## src/rtl/mul_pkg.sv

```systemverilog
// Shared definitions for the pipelined multiplier family: mode encoding, latency,
// and elaboration-time helpers that size the carry-save reduction tree.
package mul_pkg;

  localparam logic MODE_UNSIGNED = 1'b0;
  localparam logic MODE_SIGNED   = 1'b1;

  localparam int unsigned MUL_LATENCY   = 3;
  localparam int unsigned MUL_WIDTH_MIN = 4;
  localparam int unsigned MUL_WIDTH_MAX = 32;

  // Rows left after lvl layers of 3:2 compression, starting from n0 rows.
  function automatic int unsigned csa_rows_after(int unsigned n0, int unsigned lvl);
    int unsigned n;
    n = n0;
    for (int unsigned i = 0; i < lvl; i++) begin
      n = 2 * (n / 3) + (n % 3);
    end
    return n;
  endfunction

  // Number of compression layers needed to reach two rows.
  function automatic int unsigned csa_levels(int unsigned n0);
    int unsigned n;
    int unsigned l;
    n = n0;
    l = 0;
    while (n > 2) begin
      n = 2 * (n / 3) + (n % 3);
      l++;
    end
    return l;
  endfunction

  // Index of the first row of layer lvl inside the flattened row store.
  function automatic int unsigned csa_row_offset(int unsigned n0, int unsigned lvl);
    int unsigned off;
    off = 0;
    for (int unsigned i = 0; i < lvl; i++) begin
      off += csa_rows_after(n0, i);
    end
    return off;
  endfunction

endpackage

```

## src/rtl/full_adder.sv

```systemverilog
// Single-bit 3:2 compressor cell.
module full_adder (
  input  logic a_i,
  input  logic b_i,
  input  logic c_i,
  output logic s_o,
  output logic co_o
);

  assign s_o  = a_i ^ b_i ^ c_i;
  assign co_o = (a_i & b_i) | (c_i & (a_i ^ b_i));

endmodule

```

## src/rtl/half_adder.sv

```systemverilog
// Single-bit 2:2 compressor cell.
module half_adder (
  input  logic a_i,
  input  logic b_i,
  output logic s_o,
  output logic co_o
);

  assign s_o  = a_i ^ b_i;
  assign co_o = a_i & b_i;

endmodule

```

## src/rtl/wallace_csa_tree.sv

```systemverilog
// Combinational Wallace reduction of a WIDTH x WIDTH partial-product array to sum/carry
// rows, with Baugh-Wooley correction applied when sgn_i is set.
module wallace_csa_tree
  import mul_pkg::*;
#(
  parameter int unsigned WIDTH = 8
) (
  input  logic [WIDTH-1:0][WIDTH-1:0] pp_i,   // pp_i[i][j] = a[j] & b[i]
  input  logic                        sgn_i,
  output logic [2*WIDTH-1:0]          sum_o,
  output logic [2*WIDTH-1:0]          carry_o
);

  localparam int unsigned P     = 2 * WIDTH;
  localparam int unsigned N0    = WIDTH + 1;  // WIDTH shifted rows plus one constant row
  localparam int unsigned NLEV  = csa_levels(N0);
  localparam int unsigned LAST  = csa_row_offset(N0, NLEV);
  localparam int unsigned TOTAL = LAST + 2;

  logic [P-1:0] row0 [N0];
  logic [P-1:0] rows [TOTAL];

  // Baugh-Wooley: cross terms of the sign row/column are inverted, the corner term is not.
  always_comb begin
    for (int i = 0; i < WIDTH; i++) begin
      row0[i] = '0;
      for (int j = 0; j < WIDTH; j++) begin
        row0[i][i+j] = pp_i[i][j] ^ (sgn_i & ((i == WIDTH - 1) != (j == WIDTH - 1)));
      end
    end
    row0[WIDTH]        = '0;
    row0[WIDTH][WIDTH] = sgn_i;
    row0[WIDTH][P-1]   = sgn_i;
  end

  for (genvar r = 0; r < N0; r++) begin : g_row0
    assign rows[r] = row0[r];
  end

  for (genvar l = 0; l < NLEV; l++) begin : g_lvl
    localparam int unsigned N  = csa_rows_after(N0, l);
    localparam int unsigned OI = csa_row_offset(N0, l);
    localparam int unsigned OO = csa_row_offset(N0, l + 1);
    localparam int unsigned G  = N / 3;

    for (genvar g = 0; g < G; g++) begin : g_fa
      logic [P-1:0] s;
      logic [P-2:0] c;
      for (genvar k = 0; k < P - 1; k++) begin : g_bit
        full_adder u_fa (
          .a_i  (rows[OI+3*g][k]),
          .b_i  (rows[OI+3*g+1][k]),
          .c_i  (rows[OI+3*g+2][k]),
          .s_o  (s[k]),
          .co_o (c[k])
        );
      end
      // Carry out of the top column falls outside the modulo-2^P result.
      assign s[P-1] = rows[OI+3*g][P-1] ^ rows[OI+3*g+1][P-1] ^ rows[OI+3*g+2][P-1];
      assign rows[OO+2*g]   = s;
      assign rows[OO+2*g+1] = {c, 1'b0};
    end

    if (N % 3 == 1) begin : g_pass
      assign rows[OO+2*G] = rows[OI+3*G];
    end else if (N % 3 == 2) begin : g_ha
      logic [P-1:0] s;
      logic [P-2:0] c;
      for (genvar k = 0; k < P - 1; k++) begin : g_bit
        half_adder u_ha (
          .a_i  (rows[OI+3*G][k]),
          .b_i  (rows[OI+3*G+1][k]),
          .s_o  (s[k]),
          .co_o (c[k])
        );
      end
      assign s[P-1] = rows[OI+3*G][P-1] ^ rows[OI+3*G+1][P-1];
      assign rows[OO+2*G]   = s;
      assign rows[OO+2*G+1] = {c, 1'b0};
    end
  end

  assign sum_o   = rows[LAST];
  assign carry_o = rows[LAST+1];

endmodule

```

## src/rtl/wallace_mul_pipe.sv

```systemverilog
// Three-stage pipelined Wallace-tree multiplier (unsigned or signed per operation) with
// valid/ready handshakes on both sides and full back-pressure.
module wallace_mul_pipe
  import mul_pkg::*;
#(
  parameter int unsigned WIDTH = 8,
  parameter int unsigned TAG_W = 4
) (
  input  logic               clk,
  input  logic               rst_n,
  input  logic               in_valid,
  output logic               in_ready,
  input  logic [WIDTH-1:0]   in_a,
  input  logic [WIDTH-1:0]   in_b,
  input  logic               in_signed,
  input  logic [TAG_W-1:0]   in_tag,
  output logic               out_valid,
  input  logic               out_ready,
  output logic [2*WIDTH-1:0] out_prod,
  output logic [TAG_W-1:0]   out_tag
);

  localparam int unsigned PW = 2 * WIDTH;

  if (WIDTH < MUL_WIDTH_MIN || WIDTH > MUL_WIDTH_MAX) begin : g_bad_width
    $error("wallace_mul_pipe: WIDTH must lie in 4..32");
  end

  logic v1_q, v2_q, v3_q;
  logic v1_d, v2_d, v3_d;
  logic adv1, adv2, adv3, load1;

  logic [WIDTH-1:0] a_q, b_q;
  logic             sgn_q;
  logic [TAG_W-1:0] tag1_q, tag2_q, tag3_q;
  logic [PW-1:0]    sum_q, carry_q, prod_q;

  logic [WIDTH-1:0][WIDTH-1:0] pp;
  logic [PW-1:0]               sum_d, carry_d, prod_d;

  // Ready ripples back from out_ready through the chain; there is no skid buffer.
  always_comb begin
    adv3     = v3_q & out_ready;
    adv2     = v2_q & (~v3_q | adv3);
    adv1     = v1_q & (~v2_q | adv2);
    in_ready = ~v1_q | adv1;
    load1    = in_valid & in_ready;
    v1_d     = load1 | (v1_q & ~adv1);
    v2_d     = adv1 | (v2_q & ~adv2);
    v3_d     = adv2 | (v3_q & ~adv3);
  end

  always_comb begin
    for (int i = 0; i < WIDTH; i++) begin
      pp[i] = a_q & {WIDTH{b_q[i]}};
    end
  end

  wallace_csa_tree #(
    .WIDTH (WIDTH)
  ) u_tree (
    .pp_i    (pp),
    .sgn_i   (sgn_q == MODE_SIGNED),
    .sum_o   (sum_d),
    .carry_o (carry_d)
  );

  assign prod_d = sum_q + carry_q;

  always_ff @(posedge clk or negedge rst_n) begin
    if (!rst_n) begin
      v1_q    <= 1'b0;
      v2_q    <= 1'b0;
      v3_q    <= 1'b0;
      a_q     <= '0;
      b_q     <= '0;
      sgn_q   <= MODE_UNSIGNED;
      tag1_q  <= '0;
      sum_q   <= '0;
      carry_q <= '0;
      tag2_q  <= '0;
      prod_q  <= '0;
      tag3_q  <= '0;
    end else begin
      v1_q <= v1_d;
      v2_q <= v2_d;
      v3_q <= v3_d;
      if (load1) begin
        a_q    <= in_a;
        b_q    <= in_b;
        sgn_q  <= in_signed;
        tag1_q <= in_tag;
      end
      if (adv1) begin
        sum_q   <= sum_d;
        carry_q <= carry_d;
        tag2_q  <= tag1_q;
      end
      if (adv2) begin
        prod_q <= prod_d;
        tag3_q <= tag2_q;
      end
    end
  end

  assign out_valid = v3_q;
  assign out_prod  = prod_q;
  assign out_tag   = tag3_q;

endmodule

```

## config.mk

```make
export PLATFORM = ihp-sg13g2
export DESIGN_NAME = wallace_mul_pipe
export DESIGN_NICKNAME = d
export VERILOG_FILES = /design/src/rtl/mul_pkg.sv /design/src/rtl/full_adder.sv /design/src/rtl/half_adder.sv /design/src/rtl/wallace_csa_tree.sv /design/src/rtl/wallace_mul_pipe.sv
export SDC_FILE = /design/constraint.sdc
export NUM_CORES = 1
export LEC_CHECK = 0
export BUFFER_PORTS_ARGS = -buffer_cell sg13g2_buf_1
export CORE_MARGIN = 20
export CORE_UTILIZATION = 50
export CTS_BUF_LIST = sg13g2_buf_16
export CTS_CLUSTER_DIAMETER = 40
export DETAILED_ROUTE_END_ITERATION = 8
export GPL_TIMING_DRIVEN = 0
export PLACE_DENSITY = 0.72
export SYNTH_ARGS = -nofsm -noshare
export SYNTH_HDL_FRONTEND = slang
export SYNTH_SLANG_ARGS = --single-unit
export TNS_END_PERCENT = 30
```

## constraint.sdc

```tcl
create_clock -name clk -period 1.56 [get_ports clk]
set_clock_uncertainty 0.2 [all_clocks]
set_input_delay 0.078 -clock clk [delete_from_list [all_inputs] [get_ports clk]]
set_output_delay 0.078 -clock clk [all_outputs]
set_load 0.01 [all_outputs]
```

Word level (Yosys, flattened, before mapping)
Cells that the tools add are included.
{ "op_classes": {"n_mul": 0, "muxes": 0, "n_shift": 0, "eq_ne": 0, "n_addsub": 1, "bitwise_logic": 278, "n_div": 0, "magnitude_cmp": 0, "n_reduce_logical": 0} }
{ "ops": {"columns": ["op", "n"], "rows": [
  ["$xor A1 B1 Y1", 114],
  ["$and A1 B1 Y1", 106],
  ["$and A8 B8 Y8", 8],
  ["$or A1 B1 Y1", 44],
  ["$add A16 B16 Y16", 1],
  ["$not A1 Y1", 6]
]} }
{ "totals": {"latch_bits": 0, "input_bits": 25, "reg_bits": 75, "n_memories": 0, "elab_cells": 291, "ram_bits": 0, "rom_bits": 0} }

Longest topological paths before layout
Gate-level depths: netlist (run 1).
{ "logic_depth": {"word_depth": 14, "mapped_depth": 11, "mapped_depth_nobuf": 9} }

Cells and area by module
Synthesis (run 1) repeated with hierarchy kept, for this count alone.
{ "unflattened": {"hier_cells": 968, "area_unflattened_um2": 13635.1} }
{ "modules_own_cells": {"columns": ["mod", "area_per_inst_um2", "seq_area_each_um2", "cells_each", "n_inst"], "rows": [
  ["wallace_mul_pipe", 7758.3, 3919.1, 419, 1],
  ["full_adder", 52.6, 0.0, 5, 105],
  ["wallace_csa_tree", 352.0, 0.0, 24, 1]
]} }

Worst setup path after synthesis (run 1)
No wires, ideal clock.
{ "synth_timing": {"path_type": "reg2reg", "from": "reg sgn_q", "to": "reg sum_q[7]", "n_path_buf": 1, "arrival_time_ns": 1.370, "required_time_ns": 1.238, "path_slack_ns": -0.132, "path_stages_with_launch": 11, "setup_ns": 0.122, "path_cell_list": "dfrbpq_1 > buf_16 > inv_8 > xnor2_1 > xor2_1 > xnor2_1 > nand3_1 > a21o_1 > and2_1 > or4_1 > nand3_1"} }
{ "synth_between": {"elab_chain_len": 9, "elab_cells_between_ends": 12, "classes_between": "bitwise: 12"} }
{ "synth_rtl": {"columns": ["item", "line_no", "text"], "rows": [
  ["from (decl)", "wallace_mul_pipe.sv:34", "logic sgn_q;"],
  ["from (signal assigned)", "wallace_mul_pipe.sv:91", "sgn_q <= in_signed;"],
  ["$xor A1 B1 Y1", "wallace_csa_tree.sv:28", "row0[i][i+j] = pp_i[i][j] ^ (sgn_i & ((i == WIDTH - 1) != (j == WIDTH - 1)));"],
  ["$xor A1 B1 Y1 (5 in series)", "full_adder.sv:10", "assign s_o = a_i ^ b_i ^ c_i;"],
  ["$xor A1 B1 Y1 * (3 in series)", "full_adder.sv:10", null],
  ["to (signal assigned)", "wallace_mul_pipe.sv:95", "sum_q <= sum_d;"],
  ["to (decl)", "wallace_mul_pipe.sv:36", "logic [PW-1:0] sum_q, carry_q, prod_q;"]
]} }
Mark *: on every way between the ends. The rest lies on a longest branch, timed or not.
A chain may end at the register's enable or synchronous reset.

Final worst setup path (run 1)
{ "layout_timing": {"from": "reg a_q[4]", "to": "reg sum_q[7]"} }
{ "layout_between": {"elab_chain_len": 12, "elab_cells_between_ends": 37, "classes_between": "bitwise: 37"} }
{ "layout_rtl": {"columns": ["item", "line_no", "text"], "rows": [
  ["from (decl)", "wallace_mul_pipe.sv:33", "logic [WIDTH-1:0] a_q, b_q;"],
  ["from (signal assigned)", "wallace_mul_pipe.sv:89", "a_q <= in_a;"],
  ["$and A8 B8 Y8", "wallace_mul_pipe.sv:55", "pp[i] = a_q & {WIDTH{b_q[i]}};"],
  ["$xor A1 B1 Y1", "full_adder.sv:11", "assign co_o = (a_i & b_i) | (c_i & (a_i ^ b_i));"],
  ["$and A1 B1 Y1", "full_adder.sv:11", null],
  ["$or A1 B1 Y1", "full_adder.sv:11", null],
  ["$xor A1 B1 Y1", "full_adder.sv:11", null],
  ["$and A1 B1 Y1", "full_adder.sv:11", null],
  ["$or A1 B1 Y1", "full_adder.sv:11", null],
  ["$xor A1 B1 Y1", "full_adder.sv:11", null],
  ["$and A1 B1 Y1", "full_adder.sv:11", null],
  ["$or A1 B1 Y1", "full_adder.sv:11", null],
  ["$xor A1 B1 Y1 * (2 in series)", "full_adder.sv:10", null]
]} }
Marked as above.

==> reports/metrics.cfg, run 1 <==
[placed_design]
placed_area_um2=10700
finalWeightedCongestion=0.493
port_buffers=46
hpwlAfterDp_um=15400
placedCellCount=777
place_ws_ps=-700

[worst_setup_path]
cp_num_buf_inv=8
slowest_stage=xnor2_1
criticalPathCategory=reg2reg
cpMostUsedCell=buf_16
start_kind=flip-flop
end_kind=flip-flop
worstPathRequired_ps=1450
critPathMaxStageDelay_ps=210
crit_fanout=4
crit_family=buffers and inverters
timing.rr.start=a_q[4]$_DFFE_PN0P_
crit_start=a_q[4]$_DFFE_PN0P_
worst_ep_arrival_time_ps=1900
cp_cell_sequence=buf_8 -> buf_16 -> buf_16 -> buf_16 -> buf_1 -> buf_8 -> nand4_1 -> o21ai_1 -> inv_1 -> xnor2_1 -> xnor2_1 -> buf_2 -> nor2_2 -> o21ai_1 -> nand4_1 -> nand3_1

[global_routing]
grt_max_degree=17
antenna_found_initial=0
grt_pass1_vias=5356
gr-total-overflow=0
grt_util_metal4=0.00649
grt_usage=0.0878
grtUsagemetal3=0.129
top_usage_layer=Metal2
grt_first_pass_wirelength_um=34400
grt_use_metal2=0.228

[route]
wl_um=22000
first_pass_iters=4
drt_iter0_drc=386
avgRoutedWirePerCell_um=24.7
ant_nets=0
avgViaCountPerCell=6.24
drc=0
vias=5573

[finish]
final_nets=907
utilization=0.679
final_layout_size_suffix_gt1_frac=0.143
multi_input_area_um2=5940
fin_area_um2=13000
seqCellArea_um2=3650
fillers=893
instances_no_fill=893
antenna_cells=0
area_delta_synth_final_pct=29.9

[timing]
fin_crit_sh=1.29
slew-limit-headroom=0.894
finalHoldViolations=0
setup_tns_ps=-7290
rsz0062_at_grt=true
fin_hold_ws_ps=77.9
fin_ws_ps=-452
min_period_ps=2010
finalMaxSlewViolations=0
setup_viol=25
drv_fanout=1
tightest_slew_ps=265
max_freq_mhz=497

[clock_network]
max-clock-path-buffers=2
cts_tree=done
cts_sinks=74
clkLatencyLatePin_ps=220
cts_max_level=4
clockRootBuffer=buf_16
clk_transition_reported_paths_ps=20
cts_buffers=17

[logic_synthesis]
ys_dominant_reg_cell=dfrbpq_1
synth_top_area_share=0.361
yosysWarningCount=1
synth.distinct_cells=33
synth_most_common_cell=nand2_1
avgSynthCellArea_um2=14.6
syn_inst=687
yosysSeqAreaShare=0.361
synth_area_leader_cell=dfrbpq_1
yosys-top-cells-area=dfrbpq_1 36%, xnor2_1 12%, nand2_1 8.5%
syn_area_um2=10000
ys_ff_latch=74
syn_nets=712
yosys-top-cells-count=118 x nand2_1, 83 x xnor2_1, 76 x o21ai_1

[floorplan]
initial_core_util=0.523
die-area_um2=33000
pin_count=47
fp.dieW_um=182
core_um2=19200
nWellTaps=0
rows=36
die-height_um=182

[power]
ir_drop_mv=9.54
total_power_mw=9.97
power.density_nw_per_um2=764
p_leak_nw=499

[status]
outcome=finished, violations left
violations=max-fanout violations, negative setup slack

[flow_run]
max_cap_viol_count=0

[hold_path]
hold_start=out_prod[14]$_DFFE_PN0P_
holdCritPathClass=reg2reg

-- where the power goes --
group,internal (mW),switching [mW]
Sequential,3.39,0.275
Clock,1.60,0.708
Combinational,1.95,2.05
-- worst paths after layout --
check | end | slack (ps) | cells past startpoint
min in group asynchronous | sgn_q$_DFFE_PN0P_ | 100 | 2
min reg2reg | out_prod[14]$_DFFE_PN0P_ | 80 | 2
max | sum_q[7]$_DFFE_PN0P_ | -450 | 16
min | out_prod[14]$_DFFE_PN0P_ | 80 | 2
max reg2reg | sum_q[7]$_DFFE_PN0P_ | -450 | 16
max in group asynchronous | out_valid$_DFF_PN0_ | 700 | 3
-- per-layer routing --
layer   wire length (µm)  up-vias
Metal5                 6        -
Metal4              1650        2
Metal3              9020      268
Metal2             11300     2522
Metal1                 -     2781
-- worst reg2reg max path: stages (launching register included) --
cell      delay, ps
dfrbpq_2        190
buf_8            70
buf_16           60
buf_16           60
buf_16           60
buf_1            90
buf_8            80
nand4_1         120
o21ai_1          90
inv_1            80
xnor2_1         100
xnor2_1         210
buf_2           140
nor2_2           60
o21ai_1         110
nand4_1         120
nand3_1          50
-- cell usage in the layout, fill, tap and decap left out, drive strengths merged --
cell,n
buf,211
nand2,120
xnor2,83
o21ai,76
dfrbpq,74
mux2,38
inv,34
nor2,33
a21oi,30
dlygate4sd3,25
nand3,24
xor2,23
and2,21
nor3,18
a22oi,15
a21o,15
or2,12
nand2b,12
a221oi,7
nor2b,7
nand4,6
nand3b,3
or3,2
and3,2
or4,1
nor4,1
-- repair_timing --
| action | in CTS | in global routing |
|---|---|---|
| setup buffers | 53 | 10 |
| hold buffers | 25 | 0 |
| setup endpoints to repair | 46 | 46 |
| gates resized for setup | 74 | 43 |
| pin swaps | 45 | 39 |
| endpoints found under the hold margin | 24 | 0 |
-- state kept, by name, indices dropped and copies added, names as in the netlist, 4 cells and up --
| name | flops |
|---|---|
| out_prod | 16 |
| sum_q | 16 |
| carry_q | 10 |
| a_q | 8 |
| b_q | 8 |
| out_tag | 4 |
| tag1_q | 4 |
| tag2_q | 4 |
-- cell families after synthesis --
family	synth area share
AND/OR/NAND/NOR	0.215
XOR/XNOR	0.153
flip-flops	0.361
buffers and inverters	0.0609
AO/OA/AOI/OAI	0.142
multiplexers	0.0686
-- layout make-up --
class	instances	share of cell area
multi-input cells	549	0.455
flip-flops and latches	74	0.279
repair buffers	178	0.152
clock buffers	17	0.0591
plain buffers	41	0.0387
inverters	21	0.0102
clock inverters	13	0.00542
Note: power is estimated with default switching activity, not from simulation.
==> run 2: changes to the inputs <==
Settings changed: REMOVE_ABC_BUFFERS set to 1.
==> reports/metrics.cfg, run 2 (synthesis gave the netlist of run 1 again) <==
[route]
drc=0  ; unchanged
avgViaCountPerCell=6.17  ; -1.1%
avgRoutedWirePerCell_um=23.7  ; -3.9%
metal2_length_um=10700  ; -6.0%
ant_nets=0  ; unchanged
drt_iter0_drc=418  ; +8.3%
routed-wl-metal4_um=1420  ; -14%
vias=5403  ; -3.1%
wl_um=20700  ; -5.9%
first_pass_iters=4  ; unchanged
wl_metal3_um=8610  ; -4.6%

[placed_design]
placedCellCount=756  ; -2.7%
finalWeightedCongestion=0.479  ; -2.9%
placed_area_um2=10400  ; -3.4%
hpwlAfterDp_um=14600  ; -5.1%
port_buffers=46  ; unchanged

[worst_setup_path]
criticalPathCategory=reg2reg
worst_ep_arrival_time_ps=1720  ; -180 ps
start_kind=flip-flop
worstPathRequired_ps=1440  ; about the same
crit_fanout=8  ; +4
end_kind=flip-flop

[power]
p_leak_nw=509  ; +1.9%
total_power_mw=9.75  ; -2.2%
ir_drop_mv=11.9  ; +25%
power.density_nw_per_um2=768  ; +0.53%

[floorplan]
die-area_um2=33000  ; unchanged
fp.dieW_um=182  ; unchanged
pin_count=47  ; unchanged
initial_core_util=0.523  ; unchanged
nWellTaps=0  ; unchanged
core_um2=19200  ; unchanged
rows=36  ; unchanged
die-height_um=182  ; unchanged

[timing]
tightest_slew_ps=274  ; +8.40 ps
fin_ws_ps=-276  ; +175 ps
finalMaxSlewViolations=0  ; unchanged
finalHoldViolations=0  ; unchanged
rsz0062_at_grt=true
min_period_ps=1840  ; -175 ps
setup_viol=25  ; unchanged
max_freq_mhz=545  ; +9.6%
drv_fanout=1  ; unchanged
fin_hold_ws_ps=76.8  ; -1.07 ps
slew-limit-headroom=0.891  ; -0.00335
fin_crit_sh=1.18  ; -0.112

[finish]
antenna_cells=0  ; unchanged
utilization=0.661  ; -0.0186
final_cell_mix=135 x buf_1, 100 x nand2_1, 83 x xnor2_1, 76 x o21ai_1, 58 x dfrbpq_1
multi_input_area_um2=5930  ; -0.15%
fillers=926  ; +3.7%
final_common_cell=buf_1
final_layout_size_suffix_gt1_frac=0.133  ; -0.0108
seqCellArea_um2=3650  ; +0.25%
final_nets=896  ; -1.2%
fin_area_um2=12700  ; -2.7%
instances_no_fill=875  ; -2.0%
area_delta_synth_final_pct=26.3

[global_routing]
gr-total-overflow=0  ; unchanged
grt_usage=0.0838  ; -0.00404
grt_pass1_vias=5233  ; -2.3%
antenna_found_initial=0  ; unchanged
grt_first_pass_wirelength_um=32600  ; -5.2%
grt_max_degree=17  ; unchanged

[status]
outcome=finished, violations left
violations=max-fanout violations, negative setup slack

[hold_path]
holdCritPathClass=reg2reg

[clock_network]
clkLatencyLatePin_ps=220  ; about the same
max-clock-path-buffers=2  ; unchanged
cts_buffers=17  ; unchanged
cts_max_level=4  ; unchanged
cts_sinks=74  ; unchanged
cts_tree=done
clockRootBuffer=buf_16
clk_transition_reported_paths_ps=20  ; about the same

[flow_run]
max_cap_viol_count=0  ; unchanged

run 2: changes by cell type in the layout (fill, tap and decap cells not counted), sizes merged:
cell  change
inv       -7
buf      -11
run 2: metrics by stage:
stage / setup TNS [ps] / setup slack [ps]
2_1_floorplan: -3100 / -313
3_3_place_gp: -63520 / -729
3_5_place_dp: -16060 / -977
4_1_cts: -4760 / -266
5_1_grt: -8540 / -405
6_report: -5190 / -276
run 2: metal layers:
layer,GRT usage,part of all wire,vias up
Metal1,-,-,2748
Metal5,0,0.0014,-
Metal2,0.219,0.51,2391
Metal3,0.125,0.42,256
Metal4,0.00243,0.069,8
run 2: worst max-delay path: stages (launching register included):
cell and delay, ps:
dfrbpq_2 200, buf_8 90, nand2_2 60, xnor2_1 100
xnor2_1 180, xnor2_1 140, xnor2_1 190, xor2_1 160
xnor2_1 170, xnor2_1 110, o21ai_1 90
run 2: path summary, 6_finish.rpt:
check                                               from                  endpoint  slack [ps]  depth (start not counted)
worst max-delay path                  b_q[4]$_DFFE_PN0P_      sum_q[8]$_DFFE_PN0P_        -280                         10
worst min-delay path            out_prod[11]$_DFFE_PN0P_  out_prod[11]$_DFFE_PN0P_          80                          2
worst max register to register        b_q[4]$_DFFE_PN0P_      sum_q[8]$_DFFE_PN0P_        -280                         10
worst min register to register  out_prod[11]$_DFFE_PN0P_  out_prod[11]$_DFFE_PN0P_          80                          2
max in group asynchronous                          rst_n    carry_q[8]$_DFFE_PN0P_         420                          5
min in group asynchronous                          rst_n     tag2_q[2]$_DFFE_PN0P_         210                          3
run 2: layout make-up:
type                            count  area share
Clock buffer                       17      0.0608
Clock inverter                      6     0.00257
Inverter                           21      0.0102
Multi-Input combinational cell    549       0.467
Sequential cell                    74       0.288
Timing Repair Buffer              208       0.171
run 2: timing repair:
item / in CTS / in global routing
setup buffers: 55 / 24
endpoints found under the setup margin: 38 / 39
gates resized for setup: 92 / 36
pin swaps: 56 / 64
hold endpoints to repair: 24 / 0
hold buffers: 25 / 0
run 2: power by group:
group          switching (mW)  internal [mW]  total [mW]
logic                    1.95           1.84        3.80
clock network           0.654           1.58        2.23
registers               0.315           3.40        3.71
==> run 3: changes to the inputs <==
Settings changed: CTS_BUF_LIST sg13g2_buf_16 to unset, RECOVER_POWER set to 50.
==> reports/metrics.cfg, run 3 (synthesis gave the netlist of run 1 again) <==
[timing]
finalMaxSlewViolations=0  ; unchanged
fin_crit_sh=1.19  ; +0.00839
min_period_ps=1850  ; +13.1 ps
finalHoldViolations=0  ; unchanged
setup_tns_ps=-5130  ; +66.3 ps
max_freq_mhz=541  ; -0.71%
setup_viol=25  ; unchanged
rsz0062_at_grt=true
slew-limit-headroom=0.889  ; -0.00152
drv_fanout=1  ; unchanged
fin_ws_ps=-290  ; -13.1 ps
tightest_slew_ps=277  ; +3.82 ps

[clock_network]
cts_buffers=17  ; unchanged
cts_max_level=4  ; unchanged
max-clock-path-buffers=2  ; unchanged
cts_sinks=74  ; unchanged
clockRootBuffer=buf_8
cts_tree=done
clk_transition_reported_paths_ps=30  ; about the same
clkLatencyLatePin_ps=290  ; +70 ps

[finish]
multi_input_area_um2=5960  ; +0.52%
final_nets=918  ; +2.5%
final_layout_size_suffix_gt1_frac=0.146  ; +0.0135
seqCellArea_um2=3650  ; about the same
final_common_cell=buf_1
fillers=882  ; -4.8%
utilization=0.676  ; +0.0159
area_delta_synth_final_pct=29.3
antenna_cells=0  ; unchanged
final_cell_mix=149 x buf_1, 98 x nand2_1, 83 x xnor2_1, 76 x o21ai_1, 59 x dfrbpq_1

[global_routing]
grt_first_pass_wirelength_um=32700  ; +0.42%
grt_usage=0.0841  ; +0.000266
grt_util_metal4=0.00203  ; -0.000405
top_usage_layer=Metal2
grt_max_degree=17  ; unchanged
gr-total-overflow=0  ; unchanged
grt_pass1_vias=5325  ; +1.8%
grt_use_metal2=0.223  ; +0.00338
antenna_found_initial=0  ; unchanged
grtUsagemetal3=0.123  ; -0.00135

[status]
outcome=finished, violations left
violations=max-fanout violations, negative setup slack

[route]
wl_metal3_um=8820  ; +2.5%
avgViaCountPerCell=6.20  ; +0.38%
first_pass_iters=5  ; +1
metal2_length_um=11100  ; +4.6%
wl_um=21600  ; +4.4%
routed-wl-metal4_um=1660  ; +17%
ant_nets=0  ; unchanged
vias=5560  ; +2.9%
drt_iter0_drc=382  ; -8.6%
drc=0  ; unchanged
avgRoutedWirePerCell_um=24.1  ; +1.9%

[worst_setup_path]
start_kind=flip-flop
crit_fanout=8  ; unchanged
rrSetupSlack_ps=-290  ; about the same
end_kind=flip-flop
endpoint=carry_q[7]$_DFFE_PN0P_
r2r_end=carry_q[7]$_DFFE_PN0P_
worstPathRequired_ps=1520  ; +80 ps
worst_ep_arrival_time_ps=1810  ; +90 ps
worst_r2r_path_depth=10  ; unchanged
timing.rr.start=a_q[4]$_DFFE_PN0P_
crit_start=a_q[4]$_DFFE_PN0P_
criticalPathCategory=reg2reg

[floorplan]
rows=36  ; unchanged
nWellTaps=0  ; unchanged
fp.dieW_um=182  ; unchanged
pin_count=47  ; unchanged
die-height_um=182  ; unchanged
initial_core_util=0.523  ; unchanged
die-area_um2=33000  ; unchanged
core_um2=19200  ; unchanged

[power]
p_leak_nw=501  ; -1.5%
total_power_mw=9.83  ; +0.83%
ir_drop_mv=16.1  ; +35%
power.density_nw_per_um2=756  ; -1.5%

[placed_design]
hpwlAfterDp_um=14600  ; unchanged
port_buffers=46  ; unchanged
finalWeightedCongestion=0.479  ; unchanged

[hold_path]
holdCritPathClass=reg2reg

[flow_run]
max_cap_viol_count=0  ; unchanged

## run 3: changes by cell type in the layout (fill, tap and decap cells not counted), moves of 2 or more
cell / previous run / this run
nor2b_2: 2 / 4
buf_8: 17 / 22
nand2_2: 20 / 22
nor3_2: 2 / 5
buf_1: 135 / 149
nor2b_1: 5 / 3
buf_2: 24 / 27
a21oi_1: 22 / 24
nor3_1: 16 / 13
a21oi_2: 8 / 6
nand2_1: 100 / 98
## run 3: how the worst min path moves through the flow
| stage | startpoint | endpoint | cells after the start |
|---|---|---|---|
| final | out_prod[11]$_DFFE_PN0P_ | out_prod[11]$_DFFE_PN0P_ | 2 |
| after global routing | in_b[6] | b_q[6]$_DFFE_PN0P_ | 4 |
| after CTS | out_prod[11]$_DFFE_PN0P_ | out_prod[11]$_DFFE_PN0P_ | 2 |
| after detailed placement | in_b[5] | b_q[5]$_DFFE_PN0P_ | 3 |
| after global placement | in_b[6] | b_q[6]$_DFFE_PN0P_ | 3 |
| after floorplan | in_a[4] | a_q[4]$_DFFE_PN0P_ | 2 |
## run 3: power breakdown
group / switching, mW / internal, mW / total [mW]
registers: 0.309 / 3.40 / 3.71
clock network: 0.650 / 1.54 / 2.19
logic: 2.01 / 1.91 / 3.93
## run 3: through the flow
stage	area, µm²	instances	setup slack, ps	hold WS [ps]
2_1_floorplan	9560	644	-313	-26.4
3_3_place_gp	9890	690	-729	35.5
3_5_place_dp	10400	756	-977	36.7
4_1_cts	12400	862	-272	82.8
5_1_grt	13000	897	-404	86.1
6_report	13000	897	-290	78.0
## run 3: what timing repair did
| item | CTS | global route |
|---|---|---|
| hold buffers | 24 | 0 |
| setup buffers | 64 | 40 |
| pin swaps | 54 | 74 |
| resized for setup | 90 | 56 |
| setup endpoints to repair | 38 | 48 |
| endpoints found under the hold margin | 24 | 0 |
## run 3: final cells by class
| class | count | area share |
|---|---|---|
| Timing Repair Buffer | 230 | 0.190 |
| Clock buffer | 17 | 0.0577 |
| Sequential cell | 74 | 0.281 |
| Multi-Input combinational cell | 549 | 0.459 |
| Inverter | 21 | 0.00992 |
| Clock inverter | 6 | 0.00251 |
## run 3: critical path: stages, from the launching register on
cell and delay (ps):
dfrbpq_2 210, buf_2 130, nand2_1 80, xnor2_1 110, xnor2_1 200, nand2_1 150
a21oi_2 170, xor2_1 150, xnor2_1 130, nand3_1 110, o21ai_1 50
## run 3: routing by layer
layer	share of wire	vias up
Metal1	-	2788
Metal2	0.52	2487
Metal3	0.41	283
Metal4	0.077	2
Metal5	0.00028	-
